[src/rtl/rs_parity_enc.sv]
// Streaming systematic Reed-Solomon encoder: K message bytes in, K data bytes plus 4 parity bytes out.
// Build option: define RS_ENC_PARITY_INVERT_EN to bitwise-invert every emitted parity byte.

module rs_parity_enc #(
   parameter int K = 28
) (
   input  logic       i_clk,
   input  logic       i_rst,
   input  logic       i_valid,
   input  logic [7:0] i_data,
   output logic       o_ready,
   output logic       o_valid,
   output logic [7:0] o_data,
   output logic       o_par,
   output logic       o_last
);

`ifdef RS_ENC_PARITY_INVERT_EN
   localparam logic [7:0] PAR_MASK = 8'hFF;
`else
   localparam logic [7:0] PAR_MASK = 8'h00;
`endif

   localparam logic [7:0] LAST_IDX = 8'(K - 1);

   typedef enum logic [0:0] {
      DATA   = 1'b0,
      PARITY = 1'b1
   } state_t;

   state_t          state;
   state_t          state_nx;
   logic [3:0][7:0] rem;
   logic [3:0][7:0] rem_nx;
   logic [7:0]      cnt;
   logic [7:0]      cnt_nx;
   logic [1:0]      pcnt;
   logic [1:0]      pcnt_nx;
   logic            ready_nx;
   logic            valid_nx;
   logic            par_nx;
   logic            last_nx;
   logic [7:0]      data_nx;
   logic [7:0]      fb;

   // GF(256) multiply modulo x^8+x^4+x^3+x^2+1; constant b folds into an XOR network
   function automatic logic [7:0] gf_mul(input logic [7:0] a, input logic [7:0] b);
      logic [7:0] acc;
      logic [7:0] x;
      acc = 8'h00;
      x   = a;
      for (int i = 0; i < 8; i++) begin
         if (b[i]) begin
            acc = acc ^ x;
         end else begin
            acc = acc;
         end
         if (x[7]) begin
            x = {x[6:0], 1'b0} ^ 8'h1D;
         end else begin
            x = {x[6:0], 1'b0};
         end
      end
      return acc;
   endfunction

   assign fb = i_data ^ rem[3];

   // Next-state, remainder update and output decode
   always_comb begin
      state_nx = state;
      rem_nx   = rem;
      cnt_nx   = cnt;
      pcnt_nx  = pcnt;
      ready_nx = o_ready;
      valid_nx = 1'b0;
      par_nx   = 1'b0;
      last_nx  = 1'b0;
      data_nx  = o_data;

      case (state)
         DATA: begin
            ready_nx = 1'b1;
            if (i_valid) begin
               rem_nx[3] = rem[2] ^ gf_mul(fb, 8'h0F);
               rem_nx[2] = rem[1] ^ gf_mul(fb, 8'h36);
               rem_nx[1] = rem[0] ^ gf_mul(fb, 8'h78);
               rem_nx[0] = gf_mul(fb, 8'h40);
               data_nx   = i_data;
               valid_nx  = 1'b1;
               if (cnt == LAST_IDX) begin
                  state_nx = PARITY;
                  cnt_nx   = 8'h00;
                  pcnt_nx  = 2'd0;
                  ready_nx = 1'b0;
               end else begin
                  cnt_nx = cnt + 8'h01;
               end
            end else begin
               cnt_nx = cnt;
            end
         end
         PARITY: begin
            // Parity goes out high-order first, so the remainder simply shifts up
            data_nx  = rem[3] ^ PAR_MASK;
            valid_nx = 1'b1;
            par_nx   = 1'b1;
            rem_nx   = {rem[2:0], 8'h00};
            if (pcnt == 2'd3) begin
               last_nx  = 1'b1;
               ready_nx = 1'b1;
               state_nx = DATA;
               rem_nx   = {4{8'h00}};
               cnt_nx   = 8'h00;
               pcnt_nx  = 2'd0;
            end else begin
               ready_nx = 1'b0;
               pcnt_nx  = pcnt + 2'd1;
            end
         end
         default: begin
            state_nx = DATA;
            rem_nx   = {4{8'h00}};
            cnt_nx   = 8'h00;
            pcnt_nx  = 2'd0;
            ready_nx = 1'b1;
         end
      endcase
   end

   // State, remainder and registered outputs
   always_ff @(posedge i_clk) begin
      if (i_rst) begin
         state   <= DATA;
         rem     <= {4{8'h00}};
         cnt     <= 8'h00;
         pcnt    <= 2'd0;
         o_ready <= 1'b1;
         o_valid <= 1'b0;
         o_data  <= 8'h00;
         o_par   <= 1'b0;
         o_last  <= 1'b0;
      end else begin
         state   <= state_nx;
         rem     <= rem_nx;
         cnt     <= cnt_nx;
         pcnt    <= pcnt_nx;
         o_ready <= ready_nx;
         o_valid <= valid_nx;
         o_data  <= data_nx;
         o_par   <= par_nx;
         o_last  <= last_nx;
      end
   end

endmodule

[config.mk]
export PLATFORM = asap7
export DESIGN_NAME = rs_parity_enc
export DESIGN_NICKNAME = d
export VERILOG_FILES = /design/src/rtl/rs_parity_enc.sv
export SDC_FILE = /design/constraint.sdc
export NUM_CORES = 1
export LEC_CHECK = 0
export ABC_AREA = 1
export BUFFER_PORTS_ARGS = -buffer_cell BUFx2_ASAP7_75t_R
export CORE_ASPECT_RATIO = 1.25
export CORE_MARGIN = 0.75
export CORE_UTILIZATION = 55
export CORNER = TC
export DETAILED_ROUTE_END_ITERATION = 16
export PLACE_DENSITY = 0.75
export SLEW_MARGIN = 20
export SYNTH_ARGS = -nofsm -noshare
export SYNTH_HDL_FRONTEND = slang
export SYNTH_SLANG_ARGS = --single-unit
export TNS_END_PERCENT = 100
[constraint.sdc]
# times in ps, capacitances in fF
create_clock -name i_clk -period 650 [get_ports i_clk]
set_input_delay 65 -clock i_clk [delete_from_list [all_inputs] [get_ports i_clk]]
set_output_delay 65 -clock i_clk [all_outputs]
set_load 5 [all_outputs]
After elaboration in Yosys (flattened, before gate mapping)
Index checks and enable logic that the tools add are counted.
{"block": "op_classes", "addsub": 2, "multipliers": 0, "div_mod_pow": 0, "n_lt_le_gt_ge": 0, "eq_ne": 5, "shift": 0, "mux": 42, "n_bitwise": 20, "reduce_logical": 3}
{"cell": "two-way mux 8 bit", "n": 16}
{"cell": "bitwise XOR 8 bit", "n": 13}
{"cell": "two-way mux 32 bit", "n": 2}
{"cell": "case mux 32 bit (2 select lines)", "n": 1}
{"cell": "case mux 8 bit (2 select lines)", "n": 2}
{"cell": "two-way mux 5 bit", "n": 6}
{"cell": "NOT 4 bit", "n": 6}
{"cell": "adder 8 x 1 -> 8 bit, second input constant", "n": 1}
{"cell": "== test 8 x 5 -> 1 bit, second input constant", "n": 1}
{"cell": "two-way mux 1 bit", "n": 8}
{"cell": "two-way mux 2 bit", "n": 3}
{"cell": "case mux 1 bit (2 select lines)", "n": 3}
{"cell": "!= test 2 bit, second input constant", "n": 2}
{"cell": "case mux 2 bit (2 select lines)", "n": 1}
{"cell": "AND reduction 2 bit", "n": 2}
{"cell": "adder 2 x 1 -> 2 bit, second input constant", "n": 1}
{"cell": "== test 2 bit, second input constant", "n": 1}
{"cell": "!= test 2 x 1 -> 1 bit, second input constant", "n": 1}
{"cell": "OR reduction 2 bit", "n": 1}
{"cell": "NOT 1 bit", "n": 1}
{"block": "totals", "reg_bits": 55, "latchBits": 0, "mem_bits_rw": 0, "rom_bits": 0, "in_bits": 11, "output_inout_bits": 12, "n_memories": 0}

Longest topological paths before layout
Gate-level depths: netlist of the first run.
{"block": "depth", "word_depth": 29, "depth_mapped": 10, "mapped_depth_nobuf": 10}

Worst setup path after synthesis of the first run
No wires, ideal clock.
{"block": "synth_path", "path_kind": "input to register", "from": "in i_data[7]", "to": "reg rem[20] (netlist bit)", "arrival_ps": 324.4, "required_time_ps": 629.7, "path_slack_ps": 305.3, "stages": 9, "path_cell_list": "XOR2x2 XOR2x2 XOR2x2 XOR2x1 XOR2x1 NAND2x1 OAI21x1 AOI21x1 NAND2x2"}
{"block": "synth_via", "elab_chain_len": 23}
{"element": "start, declared", "line": "10", "rtl": "input logic [7:0] i_data,"}
{"element": "bitwise XOR 8 bit (*)", "line": "67", "rtl": "assign fb = i_data ^ rem[3];"}
{"element": "two-way mux 5 bit (*)", "line": "58", "rtl": "if (x[7]) begin"}
{"element": "two-way mux 8 bit (*)", "line": "84", "rtl": "if (i_valid) begin"}
{"element": "two-way mux 8 bit (*)", "line": "81", "rtl": "case (state)"}
{"element": "two-way mux 5 bit", "line": "58"}
{"element": "two-way mux 8 bit", "line": "84"}
{"element": "two-way mux 8 bit", "line": "81"}
{"element": "NOT 4 bit (no source line)"}
{"element": "[... 7 more ...]"}
{"element": "NOT 4 bit (no source line)"}
{"element": "two-way mux 5 bit"}
{"element": "two-way mux 8 bit", "line": "84"}
{"element": "two-way mux 8 bit", "line": "81"}
{"element": "bitwise XOR 8 bit (*)", "line": "54", "rtl": "acc = acc ^ x;"}
{"element": "bitwise XOR 8 bit (*)", "line": "86", "rtl": "rem_nx[2] = rem[1] ^ gf_mul(fb, 8'h36);"}
{"element": "two-way mux 32 bit (*)", "line": "84"}
{"element": "case mux 32 bit (2 select lines) (*)", "line": "81"}
{"element": "end signal, assigned", "line": "135", "rtl": "rem <= {4{8'h00}};"}
{"element": "end signal, assigned", "line": "145", "rtl": "rem <= rem_nx;"}
{"element": "end, declared", "line": "33", "rtl": "logic [3:0][7:0] rem;"}
Every way passes the cells marked *; elsewhere a longest branch is shown, timed or not. The select of a mux whose other input is x is not followed.
A chain may end at the register's enable or synchronous reset.

Worst setup path in the final report of the first run
{"block": "layout_path", "from": "reg state", "to": "reg rem[18] (netlist bit)"}
{"block": "layout_via", "elab_chain_len": 2}
{"element": "start, declared", "line": "31", "rtl": "state_t state;"}
{"element": "start signal, assigned", "line": "144", "rtl": "state <= state_nx;"}
{"element": "NOT 1 bit (no source line)"}
{"element": "case mux 32 bit (2 select lines) or != test 2 bit (tied branches)"}
Parallel ways exist; a longest one is shown, timed or not.

==> key figures, run 1 <==
Clocking
  – Num CTS Buffers: 5
  – Setup bufs post-CTS: 0
  – Post-CTS Hold Fix Bufs: 0
  – H-tree levels: 2
  – CTS tree: built
  – Post-cts repair resize count: 0
  – CTS clk-pin slew, worst paths: roughly 34 ps
  – Maximum root-to-sink buffer count: 2
  – Clock root buffer: BUFx4
  – Worst-Skew Late Latency: 62 ps
  – CTS sink cnt: 55

Synth
  – Synthesized cell area: between 50 and 60 µm²
  – Flops & latches, synth: 55
  – Syn avg cell area: roughly 0.12 µm²
  – Most frequent cells after synthesis: INVx1, DFFHQNx1, NAND2x1, XOR2x2, NOR2x1
  – Post-synthesis adder-cell area fraction: 0
  – Post-synthesis sequential area ratio: 0.3007
  – Largest family of logic cells by synthesized area: simple AND/OR/NAND/NOR gates
  – Post-synth ARST share: 0
  – Cells after synthesis: 434
  – Simple-gate area share of the yosys netlist: 0.2553
  – Count leader, synth: INVx1
  – XOR/XNOR Fraction of Synth Area: 0.1542
  – Post-synth top area cell: DFFHQNx1
  – Synth top area cells: DFFHQNx1, XOR2x2, NAND2x1
  – Main synth FF type: DFFHQNx1
  – Yosys top cell area share: 0.3007
  – Compound-Gate Fraction of Synth Area: 0.2116
  – Distinct cells, synth: 31
  – Mapped Nets: 445
  – Yosys warns: 1

Layout
  – Filler cell count in the final layout: 519
  – Synthesis-to-finish area growth: 8.255%
  – Cell Count, Final, Fillers Out: between 500 and 600
  – Antenna cells: 0
  – Area taken by multi-input logic gates: 33.13 µm²
  – Net count, final: between 400 and 500
  – Proportion of layout cells with a drive suffix above 1: 0.2527
  – Sequential cell area: about 16 µm²

Drt
  – Post-DR wirelength/cell: roughly 1.8 µm
  – DR iter-0 viols: 38
  – DRC: 0
  – Detailed-routing wirelength on M2: between 300 and 400 µm
  – ANT nets after route: 0
  – Pre-antenna DRT Iters: 4
  – Routed wl M4: 54 µm
  – Routed M3 length: slightly above 500 µm
  – Vias: 3614
  – Total routed wirelength: approximately 960 µm
  – Vias per cell: between 6 and 7

Setup path
  – WP data required: ~700 ps
  – Crit end category: flip-flop
  – CP Max Fanout: 13
  – Worst-path cell chain: BUFx6f -> AO21x1 -> NOR2x1 -> INVx1 -> OR3x1 -> NAND3x1
  – Critical path class: flip-flop to flip-flop
  – FF-to-FF Start: state
  – Critical Path Start Type: flip-flop
  – R2R depth: 6
  – Critical Path AT: between 400 and 500 ps
  – Delay-heaviest family, CP: simple AND/OR/NAND/NOR gates
  – Reg-to-Reg End: rem[18]
  – Buffers plus inverters on the worst setup path: 2
  – Slowest CP cell: DFFHQNx1
  – Crit-path max cell delay: between 80 and 90 ps
  – R2R setup slack: around 280 ps

Worst hold path
  – Tightest Hold Check Type: primary input to flip-flop
  – Hold path startpoint: i_rst
  – Min-Delay Path Depth: 2
  – Hold Path Sink: rem[16]

Timing
  – Max Freq: around 2700 MHz
  – Setup violators final: 0
  – RSZ-0062 raised after global routing: no
  – Slew @ Worst Pin: 138.8 ps
  – Rel. slew slack: 0.5663
  – Setup TNS: 0 ps
  – Post-layout min period: approximately 370 ps
  – Clock Skew: 4.707 ps
  – Final hold vios: 0
  – Slew Limit Fails: 0
  – Fin crit share: 0.5737

Floorplan
  – Initial Utilization: 0.5645
  – Die height: roughly 13 µm
  – Row count: 40
  – Die width: about 10 µm
  – Io pins: 23
  – Die ar.: around 130 µm²
  – Core area: roughly 94 µm²

Placed design
  – Cells after DPL: between 500 and 600
  – GP Congestion: approximately 0.56
  – # port buffers: 22
  – Post-DP HPWL: roughly 720 µm

GRT
  – Total GRT Usage: 0.09496
  – Total grt overflow: 0
  – First-pass GRT wire length: 1565 µm
  – Number of global-route vias before repair: 3380
  – Largest net degree at the start of global routing: 29

Job
  – Number of max-cap violations: 0

Status
  – Status: complete, no violations
-- metal layers --
layer,GRT usage,share of wire
M6,0,0
M2,0.2039,0.40
M5,0.01993,0.015
M4,0.01415,0.056
M3,0.2179,0.53
M7,0,0
-- flip-flops by register name, indices dropped and copies added (netlist names) --
signal / count
o_par: 1
o_ready: 1
pcnt: 2
state: 1
o_last: 1
cnt: 8
o_data: 8
o_valid: 1
rem: 32
-- kinds of logic after synthesis --
group	after synthesis
AO/OA/AOI/OAI	100
XOR/XNOR	51
buffers and inverters	84
flip-flops	55
AND/OR/NAND/NOR	144
-- final cells by class --
type | instances | area share
Clock inverter | 3 | 0.009596
Multi-Input combinational cell | 295 | 0.5737
Inverter | 71 | 0.05379
Timing Repair Buffer | 26 | 0.03586
Tap cell | 80 | 0.04040
Clock buffer | 5 | 0.008838
Sequential cell | 55 | 0.2778
-- cells in the final DEF (no fill, tap or decap), types with 3 or more instances in the layout --
| master | n |
|---|---|
| OR3x1 | 16 |
| AND2x2 | 15 |
| NOR3x1 | 4 |
| AND3x1 | 20 |
| OA21x2 | 10 |
| NAND2x1 | 43 |
| OAI22x1 | 5 |
| AO22x1 | 6 |
| DFFHQNx1 | 55 |
| XOR2x2 | 43 |
| OAI21x1 | 18 |
| AO32x1 | 14 |
| AO221x1 | 3 |
| NAND3x1 | 8 |
| BUFx2 | 22 |
| XNOR2x2 | 5 |
| OA211x2 | 4 |
| AO21x1 | 23 |
| INVx1 | 71 |
| NOR2x1 | 32 |
| XOR2x1 | 3 |
| AOI21x1 | 14 |
| BUFx4 | 5 |
-- stage by stage --
stage | setup WS (ps) | utilization | area [µm²] | hold slack [ps]
after CTS | 235.8 | 0.6080 | 57.45 | 21.57
after global routing | 262.9 | 0.6111 | 57.74 | 21.87
after global placement | 245.1 | 0.5968 | 56.38 | 52.69
final | 277.1 | 0.6111 | 57.74 | 22.27
after floorplan | 305.3 | - | 53.33 | 51.37
after detailed placement | 241.0 | 0.5968 | 56.38 | 53.14
-- worst max-delay path by stage --
stage               cells after the start  slack, ps      end      start
global placement                        5        245  rem[18]      state
detailed placement                      5        241  rem[18]      state
global route                            6        263  rem[18]      state
CTS                                     5        236  rem[18]      state
finish                                  6        277  rem[18]      state
floorplan                               9        305  rem[20]  i_data[7]
Power of run 1 is left out: the tool's default activity adds up to more than one toggle a clock period on the data nets, which glitch-free logic cannot reach.
==> run 2, diff against run 1 <==
--- a/config.mk
+++ b/config.mk
@@ -5,7 +5,7 @@
 export SDC_FILE = /design/constraint.sdc
 export NUM_CORES = 1
 export LEC_CHECK = 0
-export ABC_AREA = 1
+export ABC_AREA = 0
 export BUFFER_PORTS_ARGS = -buffer_cell BUFx2_ASAP7_75t_R
 export CORE_ASPECT_RATIO = 1.25
 export CORE_MARGIN = 0.75
==> constraint.sdc (replaced) <==
# times in ps, capacitances in fF
create_clock -name i_clk -period 360 [get_ports i_clk]
set_input_delay 36 -clock i_clk [delete_from_list [all_inputs] [get_ports i_clk]]
set_output_delay 36 -clock i_clk [all_outputs]
set_load 5 [all_outputs]
==> run 2 against run 1 <==
Cell count decreased by 20%. Synthesized area decreased by 11%. Clock skew rose by 3.0 ps. Sequential cell count did not move. Global-route usage shrank 0.75 points.
==> key figures, run 2 <==
Layout
  – Net count, final: 362 (-22%)
  – Synthesis-to-finish area growth: 10.61%
  – Max reg flops: 32 (unchanged)
  – Most frequent cells in the layout: DFFHQNx1, XNOR2x2, INVx1
  – Largest registers: rem: 32 flops, cnt: 8 flops, o_data: 8 flops
  – Antenna cells: 0 (unchanged)
  – Largest register by flop count: rem
  – Proportion of layout cells with a drive suffix above 1: 0.3352 (+0.08248)
  – Most common cell after layout, fill and taps aside: DFFHQNx1

GRT
  – Total GRT Usage: 0.08742 (-0.007543)
  – Number of global-route vias before repair: 2774 (-18%)
  – Total grt overflow: 0 (unchanged)
  – Largest net degree at the start of global routing: 55 (+90%)
  – First-pass GRT wire length: 1314 µm (-16%)

Synth
  – Post-synth top area cell: DFFHQNx1
  – Yosys top cell area share: 0.3372 (+0.03651)
  – Yosys warns: 1 (unchanged)
  – Post-synth ARST share: 0 (unchanged)
  – Cells after synthesis: 329 (-24%)
  – Most frequent cells after synthesis: DFFHQNx1, XNOR2x2, INVx1
  – Synth top area cells: DFFHQNx1, XNOR2x2, AOI211x1
  – Synthesized cell area: 47.56 µm² (-11%)
  – Distinct cells, synth: 23 (-26%)
  – Count leader, synth: DFFHQNx1
  – Mapped Nets: 340 (-24%)
  – Syn avg cell area: 0.1446 µm² (+18%)
  – Flops & latches, synth: 55 (unchanged)
  – Post-synthesis sequential area ratio: 0.3372 (+0.03651)
  – Main synth FF type: DFFHQNx1

Timing
  – Max Freq: 2859 MHz (+6.6%)
  – Fin crit share: 0.9716 (+0.3979)
  – Setup violators final: 0 (unchanged)
  – Slew @ Worst Pin: 143.6 ps (+4.795 ps)
  – Final hold vios: 0 (unchanged)
  – RSZ-0062 raised after global routing: no
  – Post-layout min period: 349.8 ps (-23.13 ps)
  – Setup TNS: 0 ps (unchanged)
  – Clock Skew: 7.661 ps (+2.953 ps)
  – Final worst slack: 10.23 ps (-266.9 ps)
  – Slew Limit Fails: 0 (unchanged)
  – Rel. slew slack: 0.5513 (-0.01498)

Floorplan
  – Row count: 38 (-5.0%)
  – Die width: 9.817 µm (-4.8%)
  – Core area: 84.77 µm² (-10%)
  – Die height: 11.90 µm (-4.9%)
  – Initial Utilization: 0.5611 (-0.003452)
  – Die ar.: 116.8 µm² (-9.4%)
  – Io pins: 23 (unchanged)

Setup path
  – Slowest CP cell: DFFHQNx1
  – Critical Path Start Type: flip-flop
  – WP data required: 405 ps (-292 ps)
  – CP Max Fanout: 6 (-7)
  – Worst-path cell chain: XNOR2x1 -> XNOR2x2 -> XOR2x1 -> XNOR2x1 -> AND2x2 -> OR3x1 -> OA21x2 -> OAI22x1
  – Crit path top cell by count: XNOR2x1
  – Critical Path AT: 395 ps (-25 ps)
  – Crit end category: flip-flop
  – Crit-path max cell delay: 75 ps (-14 ps)
  – Critical path class: flip-flop to flip-flop

Drt
  – ANT nets after route: 0 (unchanged)
  – DR iter-0 viols: 57 (+50%)
  – Total routed wirelength: 769 µm (-20%)
  – Pre-antenna DRT Iters: 2 (-2)
  – Vias: 2879 (-20%)
  – Post-DR wirelength/cell: 1.797 µm (+0.13%)
  – DRC: 0 (unchanged)
  – Vias per cell: 6.727 (-0.42%)

Clocking
  – Clock root buffer: BUFx2
  – CTS tree: built
  – CTS sink cnt: 55 (unchanged)
  – Maximum root-to-sink buffer count: 2 (unchanged)
  – Post-CTS Hold Fix Bufs: 0 (unchanged)
  – CTS clk-pin slew, worst paths: 53 ps (+20 ps)
  – Num CTS Buffers: 5 (unchanged)
  – Setup bufs post-CTS: 0 (unchanged)
  – Worst-Skew Late Latency: 62 ps (about the same)
  – Post-cts repair resize count: 0 (unchanged)
  – H-tree levels: 2 (unchanged)

Pwr
  – P_leak: between 40 and 50 nW
  – Maximum VDD drop: approximately 6.7 mV
  – P per Cell Area: approximately 23000 nW/µm²

Placed design
  – # port buffers: 22 (unchanged)
  – Post-DP HPWL: 568.1 µm (-21%)
  – GP Congestion: 0.5390 (-4.2%)
  – Pre-CTS WS: 22.42 ps (-218.6 ps)

Status
  – Status: complete, no violations

Job
  – Number of max-cap violations: 0 (unchanged)

Worst hold path
  – Tightest Hold Check Type: primary input to flip-flop
## run 2: layout make-up
cell class                      count  area, µm²
Clock buffer                        8      1.443
Fill cell                         444      32.16
Inverter                           29      1.268
Multi-Input combinational cell    227      28.94
Sequential cell                    55      16.05
Tap cell                           76      2.216
Timing Repair Buffer               33      2.683
## run 2: worst paths after layout
path,start,end,slack [ps],cells past startpoint
hold reg to reg,rem[21],rem[21],53,1
setup / recovery,rem[27],rem[28],10,8
setup reg to reg,rem[27],rem[28],10,8
hold / removal,i_rst,o_data[5],8,2
## run 2: cells by family after synthesis
| group | count (synthesis) | share of synthesized area |
|---|---|---|
| simple gates | 84 | 0.1600 |
| flops | 55 | 0.3372 |
| buf+inv | 47 | 0.05426 |
| xor+xnor | 66 | 0.2284 |
| compound gates | 77 | 0.2201 |
## run 2: layer usage
metal,up-vias,wire (µm),track usage
M1,1135,-,-
M4,20,46,0.02000
M2,1609,306,0.1934
M6,0,0,0
M7,-,0,0
M3,115,400,0.1897
M5,0,14,0.01907
## run 2: worst max-delay path, delay by kind of cell, from the launching register on
| family | cells | cell delay (ps) |
|---|---|---|
| AOI/OAI and AO/OA | 2 | 33 |
| and+or+nand+nor | 2 | 54 |
| DFF | 1 | 75 |
| xor gates and xnor gates | 4 | 168 |
## run 2: metrics by stage
stage                     cells  hold slack (ps)    util  total power [mW]  instance area (µm²)
final                       428            7.951  0.6206             1.224                52.60
after CTS                   428            5.966  0.6206             1.226                52.60
after detailed placement    420            54.82  0.6035             1.089                51.16
after global placement      420            54.11  0.6035             1.082                51.16
after floorplan             329            43.28       -             1.026                47.56
after global routing        428            4.953  0.6206             1.266                52.60
## run 2: report_power, final
part	internal [mW]	total (mW)	switching, mW
clock	0.0808	0.142	0.0609
combinational	0.437	0.793	0.356
sequential	0.250	0.289	0.0387
total	0.768	1.22	0.455
Note: power is estimated with default switching activity, not from simulation.
==> run 3, diff against run 2 <==
--- a/config.mk
+++ b/config.mk
@@ -11,6 +11,7 @@
 export CORE_MARGIN = 0.75
 export CORE_UTILIZATION = 55
 export CORNER = TC
+export CTS_BUF_LIST = BUFx16f_ASAP7_75t_R
 export DETAILED_ROUTE_END_ITERATION = 16
 export PLACE_DENSITY = 0.75
 export SLEW_MARGIN = 20
==> run 3 against run 2 <==
Maximum frequency is 2.1% higher. Clock-buffer cell count is 1 lower. Final area is 1.6% higher. Clock skew is 4.4 ps lower. Non-clock buffer count stayed put. Worst setup slack better by 7.2 ps. First-iteration DRC count is 3.5% lower. Critical endpoint is now rem[30]. Via count is 1.2% higher. Total power is 5.5% higher. Critical path depth stayed put. Wire length is 1.8% higher. Combinational power hardly changed.
==> key figures, run 3 (same netlist as run 2, synthesis figures left out) <==
Layout
  – Most frequent cells in the layout: DFFHQNx1, XNOR2x2, INVx1
  – Most common cell after layout, fill and taps aside: DFFHQNx1
  – Finished Cell Area: 53.46 µm² (+1.6%)
  – Filler cell count in the final layout: 432 (-2.7%)
  – Largest registers: rem: 32 flops, cnt: 8 flops, o_data: 8 flops
  – Area taken by multi-input logic gates: 28.94 µm² (unchanged)
  – Proportion of layout cells with a drive suffix above 1: 0.3352 (unchanged)
  – Largest register by flop count: rem
  – Antenna cells: 0 (unchanged)
  – Net count, final: 362 (unchanged)
  – Synthesis-to-finish area growth: 12.42%
  – Max reg flops: 32 (unchanged)
  – Sequential cell area: 16.05 µm² (unchanged)

Pwr
  – Maximum VDD drop: 6.519 mV (-2.3%)
  – Combinational Power Share: 0.614 (-0.034)
  – Switching power: 0.4658 mW (+2.3%)
  – P_leak: 42.30 nW (+3.8%)
  – Int Pwr: 0.8257 mW (+7.5%)
  – P per Cell Area: 24160 nW/µm² (+3.8%)
  – Clock network power share: 0.159 (+0.043)
  – Flop pwr share: 0.227 (-0.009)
  – Sw Ratio: 0.3607 (-0.01153)
  – Overall power: 1.292 mW (+5.5%)

Drt
  – Vias per cell: 6.808 (+1.2%)
  – DR iter-0 viols: 55 (-3.5%)
  – Total routed wirelength: 783 µm (+1.8%)
  – ANT nets after route: 0 (unchanged)
  – Routed wl M4: 44 µm (-4.3%)
  – Routed M3 length: 417 µm (+4.3%)
  – DRC: 0 (unchanged)
  – Vias: 2914 (+1.2%)
  – Pre-antenna DRT Iters: 2 (unchanged)
  – Post-DR wirelength/cell: 1.829 µm (+1.8%)
  – Detailed-routing wirelength on M2: 305 µm (-0.33%)

Setup path
  – R2R setup slack: 17 ps (+7 ps)
  – CP startpoint: rem[31]
  – Reg-to-Reg End: rem[30]
  – Critical path class: flip-flop to flip-flop
  – FF-to-FF Start: rem[31]
  – WP data required: 382 ps (-23 ps)
  – R2R depth: 8 (unchanged)
  – Critical Path Start Type: flip-flop
  – CP Max Fanout: 6 (unchanged)
  – Crit end category: flip-flop
  – Critical Path AT: 365 ps (-30 ps)

Floorplan
  – Initial Utilization: 0.5611 (unchanged)
  – Die ar.: 116.8 µm² (unchanged)
  – Io pins: 23 (unchanged)
  – Row count: 38 (unchanged)
  – Core area: 84.77 µm² (unchanged)
  – Die width: 9.817 µm (unchanged)
  – Die height: 11.90 µm (unchanged)

Placed design
  – Post-DP HPWL: 568.1 µm (unchanged)
  – GP Congestion: 0.5390 (unchanged)
  – Post-DP Area: 51.16 µm² (unchanged)
  – # port buffers: 22 (unchanged)

Timing
  – Final hold vios: 0 (unchanged)
  – Max Freq: 2919 MHz (+2.1%)
  – Slew @ Worst Pin: 143.2 ps (-0.4156 ps)
  – Fin crit share: 0.9516 (-0.02000)
  – Post-layout min period: 342.6 ps (-7.200 ps)
  – Rel. slew slack: 0.5526 (+0.001298)
  – RSZ-0062 raised after global routing: no
  – Clock Skew: 3.308 ps (-4.353 ps)
  – Setup TNS: 0 ps (unchanged)
  – Slew Limit Fails: 0 (unchanged)
  – Setup violators final: 0 (unchanged)

Worst hold path
  – Tightest Hold Check Type: primary input to flip-flop
  – Hold Path Sink: o_par
  – Min-Delay Path Depth: 2 (unchanged)
  – Hold path startpoint: i_rst

Clocking
  – CTS sink cnt: 55 (unchanged)
  – Clock root buffer: BUFx16f
  – Maximum root-to-sink buffer count: 2 (unchanged)
  – Setup bufs post-CTS: 0 (unchanged)
  – Worst-Skew Late Latency: 42 ps (-20 ps)
  – Num CTS Buffers: 5 (unchanged)
  – Post-CTS Hold Fix Bufs: 0 (unchanged)
  – CTS clk-pin slew, worst paths: 14 ps (-40 ps)
  – H-tree levels: 2 (unchanged)
  – Post-cts repair resize count: 0 (unchanged)
  – CTS tree: built

GRT
  – Total grt overflow: 0 (unchanged)
  – Total GRT Usage: 0.08894 (+0.001525)
  – Number of global-route vias before repair: 2784 (+0.36%)
  – Largest net degree at the start of global routing: 55 (unchanged)
  – First-pass GRT wire length: 1334 µm (+1.5%)

Status
  – Status: complete, no violations

Job
  – Number of max-cap violations: 0 (unchanged)
run 3: changes by cell type in the layout (fill, tap and decap cells not counted):
cell,delta
BUFx16f,+7
BUFx2,-5
BUFx24,-2
INVx2,+1
BUFx10,-1
run 3: routing by layer:
layer	global-route usage	share of wire	up-vias
M5	0.02237	0.019	0
M4	0.01793	0.056	19
M6	0	0	0
M1	-	-	1130
M7	0	0	-
M3	0.1951	0.53	111
M2	0.1939	0.39	1654
run 3: worst max-delay path, cell delays in order, from the launching register on:
cell      delay [ps]
DFFHQNx1          66
XNOR2x1           41
XNOR2x2           58
XOR2x1            39
XOR2x2            35
AND2x2            21
OR3x1             29
OA21x2            19
OAI22x1           14
run 3: how the worst max path moves through the flow:
stage,endpoint,slack (ps),depth (start not counted)
global placement,rem[9],27,8
finish,rem[30],17,8
CTS,rem[9],20,8
detailed placement,rem[9],22,8
global route,rem[28],10,8
floorplan,rem[30],33,8
run 3: power groups by stage:
stage,clock network [mW],logic (mW),registers (mW)
floorplan,0,0.732,0.294
global placement,0,0.785,0.298
detailed placement,0,0.791,0.298
CTS,0.207,0.796,0.293
global route,0.212,0.827,0.296
finish,0.205,0.794,0.293
run 3: per-stage QoR:
step	hold slack, ps	setup slack, ps	utilization	cells
5_1_grt	39.91	10.21	0.6307	428
3_5_place_dp	54.82	22.42	0.6035	420
4_1_cts	36.98	19.63	0.6307	428
2_1_floorplan	43.28	32.83	-	329
3_3_place_gp	54.11	27.19	0.6035	420
6_report	37.44	17.43	0.6307	428
run 3: area by class of cell:
| class | instances | share of cell area |
|---|---|---|
| multi-input combinational | 227 | 0.5413 |
| sequential | 55 | 0.3002 |
| timing repair buffer | 33 | 0.05018 |
| clock buffer | 7 | 0.04200 |
| tap | 76 | 0.04145 |
| inverter | 29 | 0.02373 |
| clock inverter | 1 | 0.001091 |
